$ cat src/rtl/round_timer_ctrl.sv
// round_timer_ctrl: round sequencer for aux_timer; loads the round length, strobes ena_cnt once per
// TICK_CYCLES clocks, supports pause/restart, and turns tc into a one-cycle time_up event.
module round_timer_ctrl #(
  parameter int TICK_CYCLES = 31_500_000,
  parameter int WARN_SEC    = 5
) (
  input  logic       clk,
  input  logic       reset,
  input  logic       start,
  input  logic       pause,
  input  logic [7:0] level_sec,
  input  logic       tc,
  output logic       ena_cnt,
  output logic       loadN,
  output logic [7:0] data_in,
  output logic       time_up,
  output logic       running,
  output logic       paused,
  output logic [7:0] sec_left,
  output logic       warning
);
  localparam int PW = $clog2(TICK_CYCLES);
  localparam logic [PW-1:0] LAST = PW'(TICK_CYCLES - 1);
  localparam logic [7:0] WARN = 8'(WARN_SEC);
  typedef enum logic [2:0] {IDLE, LOAD, RUN, PAUSED, EXPIRED} state_t;
  state_t        r_state;
  logic [PW-1:0] r_presc;
  logic          w_adv;
  // The prescaler only runs while the count is live, so a pause resumes mid-tick.
  assign w_adv = r_state == RUN && !pause && !tc;
  always_ff @(posedge clk) begin
    if (reset) begin
      r_state  <= IDLE;
      r_presc  <= '0;
      ena_cnt  <= 1'b0;
      data_in  <= '0;
      time_up  <= 1'b0;
      sec_left <= '0;
    end else if (start) begin
      r_state  <= LOAD;
      r_presc  <= '0;
      ena_cnt  <= 1'b0;
      data_in  <= level_sec;
      time_up  <= 1'b0;
      sec_left <= level_sec;
    end else begin
      r_presc  <= w_adv ? (r_presc == LAST ? '0 : r_presc + 1'b1) : r_presc;
      ena_cnt  <= w_adv && r_presc == LAST;
      sec_left <= (ena_cnt && sec_left != 0) ? sec_left - 1'b1 : sec_left;
      time_up  <= r_state == RUN && tc;
      r_state  <= r_state == LOAD ? RUN :
                  r_state == RUN ? (tc ? EXPIRED : pause ? PAUSED : RUN) :
                  (r_state == PAUSED && !pause) ? RUN : r_state;
    end
  end
  assign loadN   = r_state != LOAD;
  assign running = r_state == RUN || r_state == PAUSED;
  assign paused  = r_state == PAUSED;
  assign warning = running && sec_left != 0 && sec_left <= WARN;
endmodule
$ cat config.mk
export PLATFORM = asap7
export DESIGN_NAME = round_timer_ctrl
export DESIGN_NICKNAME = d
export VERILOG_FILES = /design/src/rtl/round_timer_ctrl.sv
export SDC_FILE = /design/constraint.sdc
export NUM_CORES = 1
export LEC_CHECK = 0
export CAP_MARGIN = 20
export CORE_MARGIN = 1.5
export CORE_UTILIZATION = 34
export CORNER = WC
export DETAILED_ROUTE_END_ITERATION = 16
export DONT_BUFFER_PORTS = 1
export PLACE_DENSITY = 0.55
export SLEW_MARGIN = 10
export SYNTH_ARGS = -nofsm -noshare
export SYNTH_HDL_FRONTEND = slang
export SYNTH_SLANG_ARGS = --single-unit
$ cat constraint.sdc
# times in ps, capacitances in fF
create_clock -name clk -period 820 [get_ports clk]
set_input_delay 41 -clock clk [delete_from_list [all_inputs] [get_ports clk]]
set_output_delay 41 -clock clk [all_outputs]
set_load 2 [all_outputs]
# Word-level counts from Yosys, hierarchy flattened
# Index checks and enable logic that the tools add are counted.
# totals
ff_bits	46
out_inout_bits	22
# classes
magnitude_cmp	1
eq_ne	5
n_addsub	2
reduce_logical	18
mux	9
# op_table
cell	n
adder 25 x 1 -> 25 bit (second input constant)	1
equality test 25 bit (second input constant)	1
2-to-1 mux 25 bit	1
2-to-1 mux 8 bit	2
2-to-1 mux 3 bit	3
less-or-equal comparator 8 x 3 -> 1 bit (second input constant)	1
logical AND 1 bit	8
nonzero test 8 bit	1
subtractor 8 x 1 -> 8 bit (second input constant)	1
equality test 3 x 2 -> 1 bit (second input constant)	2
nonzero test 2 bit	2
nonzero test 4 bit	1
equality test 3 x 1 -> 1 bit (second input constant)	1
!= test 3 x 1 -> 1 bit (second input constant)	1
nonzero test 3 bit	1
OR reduction 3 bit	1
logical NOT 1 bit	2
2-to-1 mux 1 bit	2
2-to-1 mux 2 bit	1
OR reduction 2 bit	1
logical OR 1 bit	1

# Depth between registers and ports, before layout
# Gate-level depths: netlist of run 1.
# logic_depth
ltp_word	6
mapped_depth	7
ltp_nobuf	5

# Worst setup path before layout of run 1
# Ideal clock, no wire load.
# synth_path
kind	register to register
startpoint	reg r_presc[12]
endpoint	reg r_presc[18]
t_arrival_ps	432.3
setup_ps	27.6
slack_ps	360.1
t_required_ps	792.4
path_stages_with_launch	6
cell_sequence	DFFHQNx1 OR5x1 OR5x1 OR5x1 XOR2x2 AND2x4
# synth_via
elab_chain_len	2
elab_cells_between_ends	3
# synth_lines
element	line_no	text
from (decl)	27	logic [PW-1:0] r_presc;
from (signal assigned)	47	r_presc <= w_adv ? (r_presc == LAST ? '0 : r_presc + 1'b1) : r_presc;
adder 25 x 1 -> 25 bit / equality test 25 bit (equally long branches)	47	
2-to-1 mux 25 bit (*)	47	
# Every way passes the cells marked *; elsewhere a longest branch is shown, timed or not.
# A chain may end at the register's enable or synchronous reset.

# Worst setup path after layout of run 1
# layout_path
startpoint	reg r_state[2]
endpoint	reg r_presc[20]
# layout_via
elab_chain_len	3
# layout_lines
element	line_no	text
from (decl)	26	state_t r_state;
from (signal assigned)	51	r_state <= r_state == LOAD ? RUN :
equality test 3 x 2 -> 1 bit	30	assign w_adv = r_state == RUN && !pause && !tc;
logical AND 1 bit (2 in a row)	30	
# No other way between the ends.

==> results_dict.tcl, run 1 <==
set metrics [dict create \
    status "finished clean" \
    viasPerCell 6.77 \
    power.density_mw_per_mm2 2340 \
    pin_count 35 \
    placed_area_um2 35.7 \
    path_clk_slew_ps 64 \
    nNetsFinal 303 \
    grt_overflow_total 0 \
    synth_simple_gate_area_share_pct 35.2 \
    drt_iter0_drc 35 \
    max_freq_mhz 1900 \
    reg2reg_slack_ps 295 \
    cts_sinks 46 \
    die_w_um 13.1 \
    clockRootBuffer "BUFx2" \
    via_count 2456 \
    wl_per_cell_um 1.80 \
    hp-start "tc" \
    grt_pass1_wl_um 1060 \
    grt_usage_pct 4.78 \
    p_leak_nw 435 \
    wirelength_um 653 \
    async_flop_share_pct 0 \
    yosys_warnings 1 \
    cp_top_family "simple AND/OR/NAND/NOR gates" \
    ys_ff_latch 46 \
    yosys-top-cells-count "DFFHQNx1, INVx1, OR4x1" \
    fin_total_pwr_w 0.0000888 \
    synthDistinctLibCells 22 \
    yosys.area.top_type "DFFHQNx1" \
    cts_tree "done" \
    syn_avg_cell_area_um2 0.127 \
    start_kind "register" \
    cts_made_buffers 5 \
    synth_fa_ha_area_share_pct 0 \
    core_region_area_um2 97.6 \
    cap_violations 0 \
    cts_buffer_depth 2 \
    r2r_start "r_state[2]" \
    end_kind "register" \
    start_util_pct 35.3 \
    worstMarginPinSlew_ps 217 \
    layout-drive-gt1-share_pct 29.9 \
    first_pass_iters 2 \
    die_y_um 13.1 \
    hold_depth 3 \
    rsz0062_at_grt "false" \
    peakVddDrop_mv 0.694 \
    finalSetupTns_ps 0 \
    rows 36 \
    reg2reg_depth 5 \
    cts.htree.levels 2 \
    min_path_type "in2reg" \
    io_buffers 0 \
    grt_max_degree 22 \
    reg2reg_to "r_presc[20]" \
    fillers 490 \
    gp_congestion 0.492 \
    synth_compound_area_share_pct 12.8 \
    dieArea_um2 171 \
    path_class "reg2reg" \
    dp_hpwl_um 464 \
    synthesis.area_um2 34.5 \
    yosysMostFrequentCell "DFFHQNx1" \
    worstHoldEndpoint "time_up" \
    grt_pass1_vias 2280 \
    path_buf_inv 1 \
    arrival_ps 585 \
    finalHoldViolCount 0 \
    period_minus_slack_ps 525 \
    drtAntennaViolNets 0 \
    cp_slowest_cell "OR5x1" \
    n_antenna_cell 0 \
    max_stage_delay_ps 155 \
    crit_fanout 21 \
    stdcell_area_um2 38.0 \
    synth_nets 284 \
    crit_chain "INVx1 -> OR5x1 -> OR4x1 -> OAI21x1 -> AND3x1" \
    post-route-period-util_pct 64.0 \
    area_delta_synth_final_pct 10.3 \
    synthFlopType "DFFHQNx1" \
    seq_area_frac_synth_pct 38.9 \
    post-synth-top-area-fraction_pct 38.9 \
    ctsResizeCount 0 \
    synthTopCellsByArea "DFFHQNx1, OR4x1, XOR2x2, AND3x1, OR3x1" \
    synth_comb_area_leader "simple AND/OR/NAND/NOR gates" \
    finalMaxSlewViolations 0 \
    clk_latency_ps 83 \
    cp.required_ps 880 \
    skew_ps 9.04 \
    synthCells 271 \
    setup_viol 0 \
    synth_xor_area_share_pct 6.98 \
    post-route-drc-count 0 \
    slew_headroom_pct 32.0 \
]
==> per-layer routing <==
| layer | up-vias | routed length [um] | track usage, % |
|---|---|---|---|
| M1 | 985 | - | - |
| M2 | 1302 | 272 | 11.4 |
| M3 | 143 | 300 | 9.00 |
| M4 | 26 | 62 | 1.52 |
| M5 | 0 | 18 | 1.34 |
| M6 | 0 | 0 | 0 |
| M7 | - | 0 | 0 |
==> sequential cells by signal, summed over array words and instances (netlist names) <==
signal,cells
data_in,8
ena_cnt,1
r_presc,25
r_state,3
sec_left,8
time_up,1
==> kinds of logic after synthesis <==
family          Yosys count
xor+xnor                 15
buf+inv                  40
compound gates           41
simple gates            129
flops                    46
==> metrics by stage <==
stage	std cells	utilization, %	setup slack (ps)	hold WS, ps
2_1_floorplan	271	-	360	45.2
3_3_place_gp	331	36.6	321	34.2
3_5_place_dp	331	36.6	311	34.2
4_1_cts	362	38.9	300	0.196
5_1_grt	363	38.9	279	0.140
6_report	363	38.9	295	4.04
==> worst min-delay path, stage by stage <==
cell	delay, ps
BUFx2	28
AND4x1	24
BUFx2	26
==> cell type report <==
| cell class | count | area (um2) | area share [%] |
|---|---|---|---|
| tap | 72 | 2.10 | 5.52 |
| timing repair buffer | 24 | 1.75 | 4.60 |
| clock buffer | 7 | 0.510 | 1.34 |
| multi-input combinational | 185 | 19.0 | 49.8 |
| clock inverter | 1 | 0.0729 | 0.192 |
| sequential | 46 | 13.4 | 35.3 |
| inverter | 28 | 1.22 | 3.22 |
==> report_power, final <==
group | leakage (nW) | internal (W) | switching (W)
Clock | 7.66 | 0.00000719 | 0.0000165
Sequential | 120 | 0.0000532 | 0.00000124
Combinational | 307 | 0.00000460 | 0.00000560
==> repair_timing <==
| item | in CTS | in global routing |
|---|---|---|
| hold buffers | 23 | 1 |
| hold endpoints to repair | 20 | 1 |
| setup buffers | 0 | 0 |
==> cells in the final DEF, fill, tap and decap left out, types with 2 or more instances in the layout <==
| cell | count |
|---|---|
| AOI21x1 | 10 |
| AND4x1 | 4 |
| AND2x2 | 18 |
| OR2x2 | 4 |
| OR5x1 | 13 |
| XNOR2x2 | 3 |
| OA21x2 | 15 |
| OA211x2 | 2 |
| OR4x1 | 22 |
| AND3x1 | 19 |
| NOR2x1 | 11 |
| BUFx2 | 31 |
| OR3x1 | 19 |
| AO21x1 | 5 |
| INVx1 | 28 |
| DFFHQNx1 | 46 |
| XOR2x2 | 12 |
| NAND2x1 | 17 |
| OAI21x1 | 9 |
==> worst max path at each step <==
stage               slack (ps)  cells past startpoint     endpoint   startpoint
floorplan                  360                      5  r_presc[18]  r_presc[12]
global placement           321                      5  r_presc[20]   r_state[2]
detailed placement         311                      5  r_presc[20]   r_state[2]
CTS                        300                      5  r_presc[20]   r_state[2]
global route               279                      5  r_presc[20]   r_state[2]
finish                     295                      5  r_presc[20]   r_state[2]
Power figures use the tool's default switching activity.
==> run 2: changes to the inputs <==
==> constraint.sdc (replaced) <==
# times in ps, capacitances in fF
create_clock -name clk -period 490 [get_ports clk]
set_input_delay 24.5 -clock clk [delete_from_list [all_inputs] [get_ports clk]]
set_output_delay 24.5 -clock clk [all_outputs]
set_load 2 [all_outputs]
==> run 2 against run 1 <==
  * Clock power is 73% higher
  * Largest power group unchanged
  * Non-clock buffer count is 33 higher
  * Worst setup slack worse by 270 ps
  * Count of clock-buffer cells in the layout is 2 lower
  * Global-route usage is 0.23 points higher
  * Register-to-register slack worse by 270 ps
  * Critical path depth is 1 higher
  * First-iteration DRC count is 17% lower
  * Clock skew is 2.3 ps higher
==> results_dict.tcl, run 2 (same netlist as run 1, synthesis figures left out) <==
set metrics [dict create \
    dieArea_um2 171 \
    die_w_um 13.1 \
    pin_count 35 \
    fin_util_pct 41.5 \
    cts_sinks 46 \
    finalMaxSlewViolations 0 \
    setup_viol 0 \
    grt_pass1_vias 2455 \
    start_kind "register" \
    core_region_area_um2 97.6 \
    die_y_um 13.1 \
    end_kind "register" \
    regMostFlops "r_presc" \
    layout_common_cells "BUFx2, DFFHQNx1, INVx1" \
    cts_tree "done" \
    cts.htree.levels 2 \
    cts_buffer_depth 2 \
    layout-drive-gt1-share_pct 37.0 \
    final_common_cell "BUFx2" \
    path_class "reg2reg" \
    nNetsFinal 336 \
    first_pass_iters 2 \
    min_path_type "in2reg" \
    hp-start "reset" \
    grt_overflow_total 0 \
    wl_m3_um 326 \
    clockRootBuffer "BUFx2" \
    fin_total_pwr_w 0.000152 \
    cp.required_ps 552 \
    gp_congestion 0.520 \
    worstMarginPinSlew_ps 219 \
    slew_headroom_pct 31.7 \
    skew_ps 11.3 \
    stdcell_area_um2 40.5 \
    path_clk_slew_ps 74 \
    rsz0062_at_grt "false" \
    post-route-period-util_pct 95.2 \
    top_layer_used "M5" \
    p_leak_nw 482 \
    grt_max_degree 21 \
    wl_per_cell_um 1.74 \
    start_util_pct 35.3 \
    cp-startpoint "r_state[0]" \
    period_minus_slack_ps 467 \
    peakVddDrop_mv 1.18 \
    status "finished clean" \
    max_freq_mhz 2140 \
    via_count 2591 \
    io_buffers 0 \
    drtAntennaViolNets 0 \
    viasPerCell 6.54 \
    m4_length_um 52 \
    wirelength_um 689 \
    r2r_start "r_state[0]" \
    finalSetupTns_ps 0 \
    clk_latency_ps 87 \
    crit_fanout 17 \
    reg_top3 "r_presc (25), data_in (8), sec_left (8)" \
    m2_length_um 293 \
    grt_usage_pct 5.01 \
    power.density_mw_per_mm2 3750 \
    cts_made_buffers 5 \
    area_delta_synth_final_pct 17.4 \
    rows 36 \
    finalHoldViolCount 0 \
    dp_hpwl_um 486 \
    cts_setup_buffers 0 \
    largest_reg_flops 25 \
    grt_pass1_wl_um 1120 \
    fillers 482 \
    drt_iter0_drc 29 \
    placed_area_um2 36.9 \
    post-route-drc-count 0 \
    n_antenna_cell 0 \
    cap_violations 0 \
    arrival_ps 529 \
]
==> run 2: per-layer routing <==
metal / GRT usage, % / vias up
M1: - / 1051
M2: 11.7 / 1386
M3: 9.98 / 132
M4: 1.47 / 22
M5: 1.15 / 0
M6: 0 / 0
M7: 0 / -
==> run 2: critical path: stages (launching register included) <==
cell and delay, ps:
DFFHQNx1 93, INVx1 27, OR5x1 131, BUFx3 64, OR4x1 69, NAND2x1 20, AND3x1 37
==> run 2: final timing paths <==
kind	to	slack, ps	cells past startpoint
max	r_presc[3]	23	6
min	r_presc[4]	6	2
max reg2reg	r_presc[3]	23	6
min reg2reg	data_in[2]	78	1
==> run 2: per-stage QoR <==
step           cells  setup slack, ps  hold slack, ps
2_1_floorplan    271             30.1            28.7
3_3_place_gp     348             48.1            17.8
3_5_place_dp     348             42.6            17.7
4_1_cts          395             27.0            1.83
5_1_grt          396             11.9            3.23
6_report         396             23.3            5.79
==> run 2: power by group <==
| group | internal, W | leakage [nW] | switching (W) |
|---|---|---|---|
| clock network | 0.0000110 | 8.60 | 0.0000300 |
| registers | 0.0000891 | 120 | 0.00000195 |
| logic | 0.00000919 | 353 | 0.0000102 |
==> run 2: what timing repair did <==
action,CTS,global route
gates resized for setup,0,0
hold buffers,39,1
endpoints found under the hold margin,22,1
==> run 2: cell type report <==
type                            instances  area [um2]  share of cell area (%)
Multi-Input combinational cell        185        19.0                    46.8
Sequential cell                        46        13.4                    33.1
Timing Repair Buffer                   57        4.17                    10.3
Tap cell                               72        2.10                    5.19
Inverter                               28        1.22                    3.03
Clock buffer                            5       0.365                   0.901
Clock inverter                          3       0.248                   0.612
==> run 3: changes to the inputs <==
==> constraint.sdc (replaced) <==
# times in ps, capacitances in fF
create_clock -name clk -period 490 [get_ports clk]
set_input_delay 98 -clock clk [delete_from_list [all_inputs] [get_ports clk]]
set_output_delay 98 -clock clk [all_outputs]
set_load 2 [all_outputs]
==> run 3 against run 2 <==
  * Combinational power shrank 25%
  * Final cell count fell by 8.8%
  * Non-clock buffer count is 35 lower
==> results_dict.tcl, run 3 (same netlist as run 1, synthesis figures left out) <==
set metrics [dict create \
    die_y_um 13.1 \
    nNetsFinal 301 \
    core_region_area_um2 97.6 \
    wirelength_um 653 \
    layout-drive-gt1-share_pct 29.4 \
    skew_ps 10.0 \
    grt_pass1_vias 2296 \
    setup_ws_ps 21.2 \
    crit_chain "BUFx2 -> INVx1 -> AND2x2 -> AND4x1" \
    grt_pass1_wl_um 1060 \
    cts_buffer_depth 2 \
    dieArea_um2 171 \
    end_kind "output port" \
    peakVddDrop_mv 1.69 \
    clk_latency_ps 87 \
    post-route-drc-count 0 \
    regMostFlops "r_presc" \
    drt_iter0_drc 44 \
    cts_setup_buffers 0 \
    die_w_um 13.1 \
    setup_viol 0 \
    cp_slowest_cell "DFFHQNx1" \
    arrival_ps 371 \
    grt_overflow_total 0 \
    layout_common_cells "DFFHQNx1, INVx1, BUFx2" \
    cts_sinks 46 \
    combPwrFrac_pct 8.3 \
    power.density_mw_per_mm2 4600 \
    period_minus_slack_ps 469 \
    place_ws_ps 42.5 \
    pin_count 35 \
    largest_reg_flops 25 \
    p_clk_share_pct 40.4 \
    p_switching_w 0.0000409 \
    final_common_cell "DFFHQNx1" \
    post-route-period-util_pct 95.7 \
    path_class "reg2out" \
    area_delta_synth_final_pct 12.0 \
    cts_tree "done" \
    p_leak_nw 459 \
    worstMarginPinSlew_ps 157 \
    path_depth 4 \
    gp_congestion 0.512 \
    dp.cells 351 \
    m4_length_um 54 \
    finalMaxSlewViolations 0 \
    cp.required_ps 392 \
    max_freq_mhz 2130 \
    cap_violations 0 \
    cts.htree.levels 2 \
    finalHoldViolCount 0 \
    slew_headroom_pct 50.8 \
    drtAntennaViolNets 0 \
    fin_total_pwr_w 0.000178 \
    cts_made_buffers 5 \
    reg2reg_slack_ps 28 \
    reg_top3 "r_presc (25), data_in (8), sec_left (8)" \
    m2_length_um 269 \
    wl_m3_um 306 \
    crit_fanout 5 \
    rsz0062_at_grt "false" \
    hold_depth 2 \
    switching_share_pct 23.0 \
    status "finished clean" \
    path_clk_slew_ps 74 \
    dp_hpwl_um 493 \
    first_pass_iters 3 \
    ctsResizeCount 0 \
    start_kind "register" \
    reg2reg_depth 6 \
    internal_power_w 0.000136 \
    via_count 2375 \
    finalSetupTns_ps 0 \
    n_antenna_cell 0 \
    min_path_type "in2reg" \
    cp_top_family "simple AND/OR/NAND/NOR gates" \
    viasPerCell 6.58 \
    rows 36 \
    path_buf_inv 2 \
    grt_usage_pct 4.82 \
    grt_max_degree 19 \
    instances_no_fill 361 \
    wl_per_cell_um 1.81 \
    start_util_pct 35.3 \
    io_buffers 0 \
    seq_power_share_pct 51.3 \
    max_stage_delay_ps 97 \
    clockRootBuffer "BUFx2" \
]
## run 3: repair_timing
item,in CTS,in global routing
endpoints found under the setup margin,0,0
hold endpoints to repair,9,0
hold buffers,2,0
## run 3: cell type report
class / count / area, um2
fillers: 481 / 59.0
flip-flops and latches: 46 / 13.4
clock buffers: 7 / 1.24
well taps: 72 / 2.10
multi-input cells: 185 / 19.0
repair buffers: 22 / 1.60
inverters: 28 / 1.22
clock inverters: 1 / 0.0729
## run 3: final timing paths
path,startpoint,endpoint
hold reg to reg,data_in[7],data_in[7]
hold / removal,level_sec[4],sec_left[4]
setup / recovery,r_state[1],warning
setup reg to reg,r_state[2],r_presc[3]
## run 3: layer usage
layer	vias to the layer above	global-route usage, %	part of all wire [%]
M7	-	0	0
M6	0	0	0
M5	0	1.56	3.5
M4	26	1.68	8.3
M3	109	9.42	47
M2	1259	10.8	41
M1	981	-	-
## run 3: power groups by stage
| stage | clock [W] | combinational [W] | sequential (W) |
|---|---|---|---|
| final | 0.0000717 | 0.0000148 | 0.0000912 |
| after detailed placement | 0 | 0.0000144 | 0.0000948 |
| after global placement | 0 | 0.0000144 | 0.0000948 |
| after global routing | 0.0000751 | 0.0000158 | 0.0000916 |
| after CTS | 0.0000729 | 0.0000150 | 0.0000913 |
| after floorplan | 0 | 0.0000140 | 0.0000947 |
## run 3: metrics by stage
| step | instance area (um2) | hold slack, ps | util [%] |
|---|---|---|---|
| final | 38.6 | 7.72 | 39.5 |
| after global routing | 38.6 | 1.21 | 39.5 |
| after CTS | 38.6 | 5.89 | 39.5 |
| after detailed placement | 37.1 | 77.2 | 38.1 |
| after global placement | 37.1 | 76.7 | 38.1 |
| after floorplan | 34.5 | 74.5 | - |
